File: src/rtl/cla_pkg.sv
// Shared definitions for the pipelined carry-lookahead subtractor:
// group width, propagate/generate pair type and stage-count helper.
package cla_pkg;

  localparam int GROUP_W = 4;

  typedef struct packed {
    logic p;
    logic g;
  } pg_t;

  function automatic int stages(input int width);
    return width / GROUP_W;
  endfunction

endpackage

File: src/rtl/cla_group4.sv
// Combinational 4-bit carry-lookahead group: sum, carry-out and the
// group propagate/generate terms.
module cla_group4
  import cla_pkg::*;
(
  input  logic [3:0] a,
  input  logic [3:0] b,
  input  logic       cin,
  output logic [3:0] s,
  output logic       cout,
  output logic       p,
  output logic       g
);

  logic [3:0] bp;
  logic [3:0] bg;
  logic [3:0] c;
  pg_t        grp;

  always_comb begin
    bp   = a ^ b;
    bg   = a & b;
    c[0] = cin;
    c[1] = bg[0] | (bp[0] & cin);
    c[2] = bg[1] | (bp[1] & bg[0]) | (bp[1] & bp[0] & cin);
    c[3] = bg[2] | (bp[2] & bg[1]) | (bp[2] & bp[1] & bg[0])
         | (bp[2] & bp[1] & bp[0] & cin);
    grp.p = &bp;
    grp.g = bg[3] | (bp[3] & bg[2]) | (bp[3] & bp[2] & bg[1])
          | (bp[3] & bp[2] & bp[1] & bg[0]);
    s    = bp ^ c;
    cout = grp.g | (grp.p & cin);
    p    = grp.p;
    g    = grp.g;
  end

endmodule

File: src/rtl/cla_subtractor_pipe.sv
// Pipelined valid/ready subtractor, diff = in1 - in2 - bin, one lookahead
// group per stage. Define CLA_SUB_OVF_EN to add the registered signed-overflow output.
module cla_subtractor_pipe
  import cla_pkg::*;
#(
  parameter int WIDTH = 16
) (
  input  logic             clk,
  input  logic             rst_n,
  input  logic             in_valid,
  output logic             in_ready,
  input  logic [WIDTH-1:0] in1,
  input  logic [WIDTH-1:0] in2,
  input  logic             bin,
  output logic             out_valid,
  input  logic             out_ready,
  output logic [WIDTH-1:0] diff,
`ifdef CLA_SUB_OVF_EN
  output logic             ovf,
`endif
  output logic             bout
);

  localparam int STAGES = stages(WIDTH);
  localparam int L      = STAGES - 1;

  if ((WIDTH % GROUP_W) != 0 || WIDTH < GROUP_W) begin : g_bad_width
    $error("cla_subtractor_pipe: WIDTH must be a multiple of 4 and >= 4");
  end

  // *_s: stage inputs, *_n: stage results, *_r: stage registers.
  // The borrow (inverted carry) is what travels, so reset zeros mean "no borrow".
  logic [WIDTH-1:0]   a_s  [STAGES];
  logic [WIDTH-1:0]   b_s  [STAGES];
  logic [WIDTH-1:0]   d_s  [STAGES];
  logic               br_s [STAGES];
  logic               v_s  [STAGES];
  logic [WIDTH-1:0]   d_n  [STAGES];
  logic               br_n [STAGES];
  logic [GROUP_W-1:0] s_g  [STAGES];
  pg_t                pg_g [STAGES];
  logic [STAGES-1:0]  co_g;
  logic [WIDTH-1:0]   a_r  [STAGES];
  logic [WIDTH-1:0]   b_r  [STAGES];
  logic [WIDTH-1:0]   d_r  [STAGES];
  logic               br_r [STAGES];
  logic               v_r  [STAGES];
  logic               en;

  assign en        = !out_valid || out_ready;
  assign in_ready  = en;
  assign out_valid = v_r[L];
  assign diff      = d_r[L];
  assign bout      = br_r[L];

  for (genvar j = 0; j < STAGES; j++) begin : g_stage
    if (j == 0) begin : g_head
      assign a_s[j]  = in1;
      assign b_s[j]  = in2;
      assign d_s[j]  = '0;
      assign br_s[j] = bin;
      assign v_s[j]  = in_valid;
    end else begin : g_body
      assign a_s[j]  = a_r[j-1];
      assign b_s[j]  = b_r[j-1];
      assign d_s[j]  = d_r[j-1];
      assign br_s[j] = br_r[j-1];
      assign v_s[j]  = v_r[j-1];
    end

    cla_group4 u_grp (
      .a    (a_s[j][j*GROUP_W +: GROUP_W]),
      .b    (~b_s[j][j*GROUP_W +: GROUP_W]),
      .cin  (~br_s[j]),
      .s    (s_g[j]),
      .cout (co_g[j]),
      .p    (pg_g[j].p),
      .g    (pg_g[j].g)
    );
  end

  always_comb begin
    for (int j = 0; j < STAGES; j++) begin
      d_n[j]                       = d_s[j];
      d_n[j][j*GROUP_W +: GROUP_W] = s_g[j];
      br_n[j]                      = ~(pg_g[j].g | (pg_g[j].p & ~br_s[j]));
    end
  end

`ifdef CLA_SUB_OVF_EN
  logic ovf_n;
  logic ovf_r;

  assign ovf_n = (a_s[L][WIDTH-1] ^ b_s[L][WIDTH-1]) & (d_n[L][WIDTH-1] ^ a_s[L][WIDTH-1]);
  assign ovf   = ovf_r;

  always_ff @(posedge clk or negedge rst_n) begin
    if (!rst_n) begin
      ovf_r <= 1'b0;
    end else if (en) begin
      ovf_r <= ovf_n;
    end
  end
`endif

  always_ff @(posedge clk or negedge rst_n) begin
    if (!rst_n) begin
      for (int j = 0; j < STAGES; j++) begin
        v_r[j]  <= 1'b0;
        br_r[j] <= 1'b0;
        a_r[j]  <= '0;
        b_r[j]  <= '0;
        d_r[j]  <= '0;
      end
    end else if (en) begin
      for (int j = 0; j < STAGES; j++) begin
        v_r[j]  <= v_s[j];
        br_r[j] <= br_n[j];
        a_r[j]  <= a_s[j];
        b_r[j]  <= b_s[j];
        d_r[j]  <= d_n[j];
      end
    end
  end

  // The group carry-out duplicates br_n, and the last stage's operand copies have no consumer.
  logic unused_bits;
  assign unused_bits = ^{co_g, a_r[L], b_r[L]};

endmodule

File: config.mk
export PLATFORM = asap7
export DESIGN_NAME = cla_subtractor_pipe
export DESIGN_NICKNAME = d
export VERILOG_FILES = /design/src/rtl/cla_pkg.sv /design/src/rtl/cla_group4.sv /design/src/rtl/cla_subtractor_pipe.sv
export SDC_FILE = /design/constraint.sdc
export NUM_CORES = 1
export LEC_CHECK = 0
export BUFFER_PORTS_ARGS = -buffer_cell BUFx2_ASAP7_75t_R
export CORE_MARGIN = 1
export CORE_UTILIZATION = 60
export CORNER = TC
export DETAILED_ROUTE_END_ITERATION = 8
export PLACE_DENSITY_LB_ADDON = 0.08
export REMOVE_ABC_BUFFERS = 1
export SKIP_CTS_REPAIR_TIMING = 1
export SYNTH_ARGS = -nofsm -noshare
export SYNTH_HDL_FRONTEND = slang
export SYNTH_SLANG_ARGS = --single-unit
File: constraint.sdc
# times in ps, capacitances in fF
create_clock -name clk -period 410 [get_ports clk]
set_clock_uncertainty 5 [all_clocks]
set_input_delay 20.5 -clock clk [delete_from_list [all_inputs] [get_ports clk]]
set_output_delay 20.5 -clock clk [all_outputs]
set_load 0.5 [all_outputs]
==> reports/qor.csv, run 1 <==
stage;metric;value;unit
global_routing;Total Routing Usage GR;7.717;%
worst_setup_path;Critical Path AT;315;ps
worst_setup_path;Crit Path Max Fanout;61;
worst_hold_path;Hold/Removal Path Class;in -> async;
clock_network;Clock transition at path regs;41;ps
floorplanning;row count;39;
yosys;Seq/Total Area, Yosys;53.64;%
clock_network;CTS Buf Count;9;
worst_setup_path;cells on worst reg2reg path;7;
yosys;cell count after synthesis;419;
timing;max frequency;2939;MHz
floorplanning;Chip Height;12.63;um
timing;min Tclk post-route;340.2;ps
worst_setup_path;Reg-to-Reg End;d_n[35];
worst_setup_path;kind of end point of the critical path;output port;
worst_setup_path;CP max stage cell;DFFASRHQNx1;
drt;DR vias;4381;
timing;slew margin rel.;48.45;%
cells_and_area;layout cell share with drive strength beyond 1;41.27;%
yosys;Commonest cells post-synth;96 x DFFASRHQNx1, 44 x AND2x2, 44 x INVx1;
clock_network;CTS Buffer Depth;2;
timing;RSZ-0062 raised after global routing;no;
timing;fin crit share;82.98;%
drt;DR vias/cell;5.904;
worst_setup_path;Crit Reg-Reg Startpoint;out_valid;
outcome;status;finished clean;
yosys;Synth area leader;DFFASRHQNx1;
floorplanning;Die Span X;12.63;um
global_routing;vias in the first global route;3862;
clock_network;clock sink count;96;
run;# Max-Cap Violations;0;
pwr;Pleak;53.64;nW
yosys;Top FF cell, synth;DFFASRHQNx1;
yosys;asr flop ratio synth;100.0;%
placed_design;HPWL Detailed;678.3;um
drt;DRT Wirelength;1062;um
yosys;number of distinct library cells after synthesis;33;
pwr;Peak VDD IR;7.139;mV
global_routing;grt ovf;0;
worst_setup_path;crit path cell chain;NOR2x2 > INVx4 > BUFx3 > BUFx2;
yosys;top cell type's share of synthesized area;53.64;%
worst_setup_path;CP required;385;ps
global_routing;largest net degree at the start of global routing;62;
drt;Avg WL per Cell;1.431;um
worst_setup_path;Buf/Inv on CP;3;
clock_network;CTS tree;done;
drt;drt pass-1 iters;3;
worst_setup_path;Critical path origin;out_valid;
cells_and_area;Diodes inserted;0;
floorplanning;Starting Density;60.87;%
yosys;Yosys reg bits;96;
placed_design;routability cong.;0.5062;
clock_network;Clk Latency, worst-skew pair;67;ps
yosys;Avg Cell Area, Syn;0.1619;sq um
pwr;Total Power;0.001234;W
yosys;Post-Syn Area;67.84;sq um
clock_network;H-tree depth;3;
worst_setup_path;CP top delay family;buffers and inverters;
worst_setup_path;critical path class;reg -> out;
drt;Final ANT Viol Nets;0;
timing;Worst-Margin Slew;165.0;ps
drt;drt initial violations;141;
cells_and_area;nets@finish;703;
timing;Slew Viols, Final;0;
global_routing;first-pass GRT wire length;1663;um
worst_setup_path;R2R setup slack;108;ps
worst_setup_path;max incr delay on CP;78;ps
timing;Final setup violation count;0;
worst_setup_path;CP startpoint kind;flip-flop;
pwr;power density cells;14370;nW/um^2
clock_network;root buffer cell;BUFx2;
floorplanning;die area;159.6;sq um
floorplanning;I/O pin count;56;
floorplanning;core area;111.5;sq um
yosys;count leader, synth;DFFASRHQNx1;
yosys;top post-synthesis cells by area;DFFASRHQNx1 54%, AOI21x1 5.8%, AND2x2 5.7%;
placed_design;PortBufs;55;
yosys;YS warnings;1;
timing;Fin. Hold Viols;0;
cells_and_area;synthesis-to-layout area growth;26.58;%
cells_and_area;final core area utilization;77.05;%
drt;DRC Markers;0;
area by class of cell:
cell class                 instances  area, sq um
clock buffer                      16        1.793
fill                             551        25.57
inverter                          45        2.012
multi-input combinational        256        27.45
sequential                        96        36.39
tap                               78        2.274
tie                               96        4.199
timing repair buffer             155        11.75
cells in the final DEF (no fill, tap or decap), drive strengths merged:
| cell | count |
|---|---|
| TIEHI | 96 |
| NOR3 | 1 |
| AOI211 | 1 |
| BUF | 171 |
| NAND2 | 31 |
| MAJ | 7 |
| OA211 | 2 |
| AOI21 | 34 |
| AND4 | 3 |
| AO211 | 2 |
| AND2 | 44 |
| XOR2 | 1 |
| AO221 | 3 |
| DFFASRHQN | 96 |
| INV | 45 |
| NAND3 | 2 |
| AO22 | 1 |
| OAI21 | 7 |
| XNOR2 | 13 |
| AO21 | 31 |
| OA21 | 30 |
| OR4 | 5 |
| FA | 7 |
| OA222 | 1 |
| OR3 | 3 |
| AO31 | 1 |
| AND3 | 2 |
| NOR2 | 24 |
per-layer routing:
layer / track usage [%] / wire length, um / up-vias
M3: 15.14 / 564 / 214
M2: 17.68 / 382 / 2401
M4: 1.801 / 79 / 43
M1: - / - / 1723
M6: 0 / 0 / 0
M5: 3.593 / 36 / 0
M7: 0 / 0 / -
registers in the layout, summed over array words and instances (netlist names):
signal,cells
br_r,3
v_r,3
out_valid,1
a_r,24
bout,1
d_n,24
diff,16
b_r,24
tightest hold or removal path: stages:
cell and delay [ps]:
BUFx2 13, BUFx2 15, BUFx2 16, BUFx3 20, BUFx6f 33
how the worst max path moves through the flow:
stage,depth (start not counted),to
3_3_place_gp,5,diff[15]
5_1_grt,4,in_ready
2_1_floorplan,5,diff[15]
3_5_place_dp,5,d_n[11]
4_1_cts,4,in_ready
6_report,4,in_ready
per-stage QoR:
step | setup TNS [ps] | instance area (sq um) | hold slack [ps] | worst slack [ps] | std cells
5_1_grt | 0 | 85.88 | 1.075 | 48.46 | 742
3_5_place_dp | 0 | 77.20 | 40.21 | 135.8 | 633
4_1_cts | 0 | 78.99 | -44.02 | 59.51 | 649
2_1_floorplan | -778.2 | 70.04 | -5.663 | -53.92 | 493
3_3_place_gp | 0 | 77.20 | 40.02 | 139.0 | 633
6_report | 0 | 85.88 | 8.602 | 69.79 | 742
cells by family (layout without fill, tap and decap cells):
group           count (synthesis)  count (layout)  share of synthesized area [%]
other cells                     1              96                        0.06447
compound gates                113             113                          18.29
simple gates                  115             115                          15.41
buf+inv                        66             216                          5.824
flops                          96              96                          53.64
fa+ha+maj                      14              14                          3.460
xor+xnor                       14              14                          3.310
power breakdown:
group	internal (W)	total, W	leakage, nW	switching, W
clock	0.0000756	0.000161	2.22	0.0000854
combinational	0.000296	0.000542	34.0	0.000246
sequential	0.000443	0.000530	17.5	0.0000874
Power figures use the tool's default switching activity.
==> run 2: changes to the inputs <==
--- a/config.mk
+++ b/config.mk
@@ -7,7 +7,7 @@
 export LEC_CHECK = 0
 export BUFFER_PORTS_ARGS = -buffer_cell BUFx2_ASAP7_75t_R
 export CORE_MARGIN = 1
-export CORE_UTILIZATION = 60
+export CORE_UTILIZATION = 59
 export CORNER = TC
 export DETAILED_ROUTE_END_ITERATION = 8
 export PLACE_DENSITY_LB_ADDON = 0.08
==> constraint.sdc (replaced) <==
# times in ps, capacitances in fF
create_clock -name clk -period 320 [get_ports clk]
set_clock_uncertainty 5 [all_clocks]
set_input_delay 16 -clock clk [delete_from_list [all_inputs] [get_ports clk]]
set_output_delay 16 -clock clk [all_outputs]
set_load 0.5 [all_outputs]
==> reports/qor.csv, run 2 (synthesis gave the netlist of run 1 again) <==
stage;metric;value;unit;change
outcome;status;finished clean;;
floorplanning;die area;161.9;sq um;+1.4%
global_routing;vias in the first global route;4030;;+4.4%
cells_and_area;nets@finish;702;;-0.14%
drt;wl on M2;403;um;+5.5%
clock_network;clock sink count;96;;unchanged
clock_network;Clk Latency, worst-skew pair;64;ps;-2 ps
worst_setup_path;max incr delay on CP;75;ps;-3 ps
floorplanning;Die Span X;12.72;um;+0.71%
timing;slew margin rel.;27.59;%;-21 points
floorplanning;Starting Density;60.26;%;-0.61 points
clock_network;CTS Buf Count;9;;unchanged
floorplanning;Chip Height;12.72;um;+0.71%
cells_and_area;final core area utilization;76.50;%;-0.56 points
timing;Slew Viols, Final;0;;unchanged
pwr;Psw;0.0005411;W;+29%
pwr;Pleak;54.09;nW;+0.85%
timing;Fin. Hold Viols;0;;unchanged
drt;Avg WL per Cell;1.459;um;+1.9%
cells_and_area;synthesis-to-layout area growth;26.95;%;
pwr;clock share of power;14.5;%;+1.5 points
global_routing;M3 usage;16.26;%;+1.1 points
global_routing;GRT M2 Usage;18.25;%;+0.57 points
pwr;Total Power;0.001614;W;+31%
global_routing;M4 GRT Util;2.100;%;+0.30 points
drt;drt pass-1 iters;5;;+2
run;# Max-Cap Violations;0;;unchanged
timing;max frequency;3611;MHz;
timing;fin crit share;86.55;%;
drt;DR vias;4415;;+0.78%
cells_and_area;layout cell share with drive strength beyond 1;41.18;%;-0.089 points
pwr;Seq pwr share;42.3;%;-0.7 points
worst_setup_path;CP startpoint kind;flip-flop;;
worst_setup_path;Crit Path Max Fanout;37;;-39%
worst_hold_path;Hold/Removal Path Class;in -> async;;
timing;Final setup violation count;0;;unchanged
worst_setup_path;cells on worst reg2reg path;6;;-1
global_routing;largest net degree at the start of global routing;55;;-11%
cells_and_area;most used cells in the layout excluding fill and tap cells;145 x BUFx2, 96 x DFFASRHQNx1, 96 x TIEHIx1, 44 x INVx1, 44 x AND2x2;;
worst_setup_path;kind of end point of the critical path;flip-flop;;
drt;drt initial violations;146;;+3.5%
worst_setup_path;crit path cell chain;NOR2x2 > INVx4 > BUFx6f > NOR2x1 > AO21x1 > BUFx2;;
pwr;Peak VDD IR;10.22;mV;+43%
global_routing;Total Routing Usage GR;8.106;%;+0.39 points
worst_setup_path;critical path class;reg -> reg;;
pwr;Sw Ratio;33.53;%;-0.44 points
timing;Worst-Margin Slew;231.7;ps;+66.75 ps
global_routing;Most Crowded Layer GR;M2;;
floorplanning;core area;112.6;sq um;+1.0%
pwr;internal power;0.001073;W;+32%
global_routing;first-pass GRT wire length;1757;um;+5.7%
global_routing;grt ovf;0;;unchanged
worst_setup_path;CP required;376;ps;-8 ps
drt;DRC Markers;0;;unchanged
clock_network;CTS tree;done;;
timing;final hold slack;3.879;ps;-4.724 ps
drt;DR vias/cell;5.958;;+0.91%
placed_design;routability cong.;0.5092;;+0.59%
floorplanning;row count;39;;unchanged
timing;RSZ-0062 raised after global routing;no;;
timing;min Tclk post-route;277.0;ps;
floorplanning;I/O pin count;56;;unchanged
placed_design;PortBufs;55;;unchanged
worst_setup_path;Critical Path AT;333;ps;+18 ps
clock_network;Clock transition at path regs;26;ps;-15 ps
clock_network;CTS Buffer Depth;2;;unchanged
clock_network;root buffer cell;BUFx4;;
clock_network;H-tree depth;3;;unchanged
drt;DR WL M4;71;um;-10%
drt;WL M3;570;um;+1.1%
cells_and_area;most common cell after layout, fill and taps aside;BUFx2;;
pwr;power density cells;18740;nW/um^2;+30%
drt;DRT Wirelength;1081;um;+1.8%
drt;Final ANT Viol Nets;0;;unchanged
pwr;Comb power frac;43.2;%;-0.8 points
cells_and_area;Diodes inserted;0;;unchanged
worst_setup_path;CP max stage cell;DFFASRHQNx1;;
placed_design;HPWL Detailed;714.7;um;+5.4%
[run 2: changes by cell type in the layout (fill, tap and decap cells not counted), sizes merged]
cell,change
BUF,-1
[run 2: power by group through the flow]
stage	combinational [W]	sequential (W)	clock [W]
detailed placement	0.000655	0.000695	0
finish	0.000697	0.000683	0.000234
global route	0.000736	0.000693	0.000248
CTS	0.000658	0.000684	0.000237
global placement	0.000645	0.000692	0
floorplan	0.000554	0.000680	0
[run 2: final cells by class]
type,count,area [sq um]
fill,544,26.46
sequential,96,36.39
timing repair buffer,154,11.66
multi-input combinational,256,27.45
tap,78,2.274
tie,96,4.199
clock buffer,16,2.129
inverter,45,2.012
[run 2: critical path, delay by kind of cell, from the launching register on]
kind,cells,cell delay [ps]
AND/OR/NAND/NOR,2,43
flip-flops,1,75
buffers and inverters,3,110
AO/OA/AOI/OAI,1,25
[run 2: metrics by stage]
| stage | setup TNS, ps | cell area (sq um) | worst slack [ps] | std cells |
|---|---|---|---|---|
| 2_1_floorplan | -8610 | 70.04 | -143.9 | 493 |
| 4_1_cts | 0 | 79.56 | 52.56 | 651 |
| 3_3_place_gp | 0 | 77.43 | 60.25 | 635 |
| 6_report | 0 | 86.12 | 43.03 | 741 |
| 5_1_grt | 0 | 86.12 | 33.37 | 741 |
| 3_5_place_dp | 0 | 77.43 | 55.87 | 635 |
[run 2: path summary, 6_finish.rpt]
| kind | startpoint | to | slack (ps) |
|---|---|---|---|
| worst min-delay path | rst_n | diff[12] | 4 |
| worst max register to register | out_valid | b_r[58] | 43 |
| max in group asynchronous | rst_n | d_n[23] | 207 |
| worst min register to register | d_n[20] | d_n[4] | 48 |
| min in group clk | in2[1] | d_n[34] | 4 |
| worst max-delay path | out_valid | b_r[58] | 43 |
[run 2: layer usage]
| metal | part of all wire, % | up-vias |
|---|---|---|
| M7 | 0 | - |
| M4 | 6.6 | 41 |
| M6 | 0 | 0 |
| M5 | 3.2 | 0 |
| M2 | 37 | 2468 |
| M3 | 53 | 184 |
| M1 | - | 1722 |
==> run 3: changes to the inputs <==
--- a/config.mk
+++ b/config.mk
@@ -7,7 +7,7 @@
 export LEC_CHECK = 0
 export BUFFER_PORTS_ARGS = -buffer_cell BUFx2_ASAP7_75t_R
 export CORE_MARGIN = 1
-export CORE_UTILIZATION = 59
+export CORE_UTILIZATION = 25
 export CORNER = TC
 export DETAILED_ROUTE_END_ITERATION = 8
 export PLACE_DENSITY_LB_ADDON = 0.08
==> reports/qor.csv, run 3 (synthesis gave the netlist of run 1 again) <==
stage;metric;value;unit;change
clock_network;CTS tree;done;;
timing;RSZ-0062 raised after global routing;no;;
placed_design;HPWL Detailed;828;um;+16%
floorplanning;die area;341.3;sq um;+110%
global_routing;vias in the first global route;3999;;-0.77%
worst_setup_path;CP startpoint kind;flip-flop;;
cells_and_area;area of the multi-input gates;27.45;sq um;unchanged
cells_and_area;final std cells w/o fill;789;;+6.5%
clock_network;H-tree depth;3;;unchanged
placed_design;dpl ws;56.48;ps;+0.6172 ps
worst_setup_path;kind of end point of the critical path;output port;;
worst_setup_path;critical path class;reg -> out;;
pwr;power density cells;18040;nW/um^2;-3.7%
cells_and_area;synthesis-to-layout area growth;28.63;%;
global_routing;largest net degree at the start of global routing;55;;unchanged
clock_network;CTS Buf Count;9;;unchanged
worst_setup_path;CP required;299;ps;-77 ps
cells_and_area;most used cells in the layout excluding fill and tap cells;152 x BUFx2, 96 x DFFASRHQNx1, 96 x TIEHIx1, 44 x INVx1, 44 x AND2x2;;
placed_design;PortBufs;55;;unchanged
cells_and_area;most common cell after layout, fill and taps aside;BUFx2;;
worst_setup_path;crit path cell chain;NOR2x2 > INVx6 > BUFx3 > BUFx2;;
cells_and_area;final core area utilization;32.81;%;-44 points
timing;Fin. Hold Viols;0;;unchanged
timing;fin crit share;92.74;%;+6.2 points
drt;Avg WL per Cell;1.591;um;+9.0%
floorplanning;Starting Density;25.51;%;-35 points
timing;slew margin rel.;43.78;%;+16 points
drt;DR vias/cell;5.682;;-4.6%
timing;min Tclk post-route;296.8;ps;+19.81 ps
worst_setup_path;Critical Path AT;276;ps;-57 ps
drt;DRT Wirelength;1255;um;+16%
global_routing;Total Routing Usage GR;4.465;%;-3.6 points
worst_setup_path;Crit Path Max Fanout;39;;+5.4%
timing;max frequency;3369;MHz;-6.7%
drt;Final ANT Viol Nets;0;;unchanged
floorplanning;Chip Height;18.47;um;+45%
drt;drt initial violations;84;;-42%
global_routing;grt ovf;0;;unchanged
floorplanning;row count;60;;+54%
worst_setup_path;R2R setup slack;41;ps;-2 ps
cells_and_area;nets@finish;708;;+0.85%
drt;DR vias;4483;;+1.5%
timing;Worst-Margin Slew;179.9;ps;-51.80 ps
timing;post-route setup TNS;0;ps;unchanged
timing;Final setup violation count;0;;unchanged
clock_network;Clk Latency, worst-skew pair;67;ps;+2 ps
cells_and_area;Diodes inserted;0;;unchanged
timing;final worst slack;23.22;ps;-19.81 ps
clock_network;root buffer cell;BUFx4;;
global_routing;first-pass GRT wire length;1973;um;+12%
floorplanning;I/O pin count;56;;unchanged
cells_and_area;Sequential cell area;36.39;sq um;unchanged
drt;DRC Markers;0;;unchanged
pwr;Pleak;53.70;nW;-0.72%
run;# Max-Cap Violations;0;;unchanged
worst_hold_path;Hold/Removal Path Class;in -> async;;
drt;drt pass-1 iters;3;;-2
clock_network;clock sink count;96;;unchanged
worst_setup_path;max incr delay on CP;74;ps;about the same
cells_and_area;# fillers;1317;;+140%
pwr;Peak VDD IR;5.628;mV;-45%
clock_network;CTS Buffer Depth;2;;unchanged
outcome;status;finished clean;;
cells_and_area;layout cell share with drive strength beyond 1;41.70;%;+0.53 points
placed_design;placed cell count;680;;+7.1%
timing;Slew Viols, Final;0;;unchanged
placed_design;routability cong.;0.5120;;+0.55%
worst_setup_path;CP max stage cell;DFFASRHQNx1;;
clock_network;Clock transition at path regs;29;ps;+3 ps
floorplanning;core area;265.9;sq um;+140%
floorplanning;Die Span X;18.47;um;+45%
run 3: cell type report:
| class | count | share of cell area (%) |
|---|---|---|
| timing repair buffer | 160 | 13.99 |
| inverter | 45 | 2.339 |
| multi-input combinational | 256 | 31.46 |
| clock buffer | 14 | 1.470 |
| clock inverter | 2 | 0.2172 |
| sequential | 96 | 41.70 |
| tap | 120 | 4.010 |
| tie | 96 | 4.812 |
run 3: stage by stage:
stage / cell area (sq um) / hold WS (ps) / power (W)
floorplan: 70.04 / -10.16 / 0.001234
global placement: 78.99 / 35.61 / 0.001360
detailed placement: 78.99 / 35.83 / 0.001362
CTS: 80.47 / -43.04 / 0.001548
global route: 87.26 / 4.276 / 0.001648
finish: 87.26 / 6.124 / 0.001574
run 3: worst paths after layout:
check | depth (start not counted) | to | start
max | 4 | in_ready | out_valid
min | 5 | d_n[23] | rst_n
max reg2reg | 7 | d_n[35] | out_valid
min reg2reg | 1 | v_r[1] | v_r[2]
max in group asynchronous | 5 | d_n[11] | rst_n
min in group clk | 5 | d_n[35] | in1[3]
run 3: power by group:
part           internal, W  leakage (nW)  total, W  switching (W)
Clock            0.0000696          1.65  0.000188       0.000118
Sequential        0.000570          17.5  0.000682       0.000113
Combinational     0.000383          34.6  0.000703       0.000320
run 3: metal layers:
metal / part of all wire [%] / GRT usage (%) / wire length (um)
M7: 0 / 0 / 0
M6: 0 / 0 / 0
M5: 3.3 / 1.531 / 41
M4: 5.3 / 1.688 / 67
M3: 48 / 8.322 / 600
M2: 44 / 10.50 / 546
run 3: worst max-delay path: cells and delay by family, from the launching register on:
kind / cells / cell delay, ps
buf+inv: 3 / 100
simple gates: 1 / 26
flops: 1 / 74
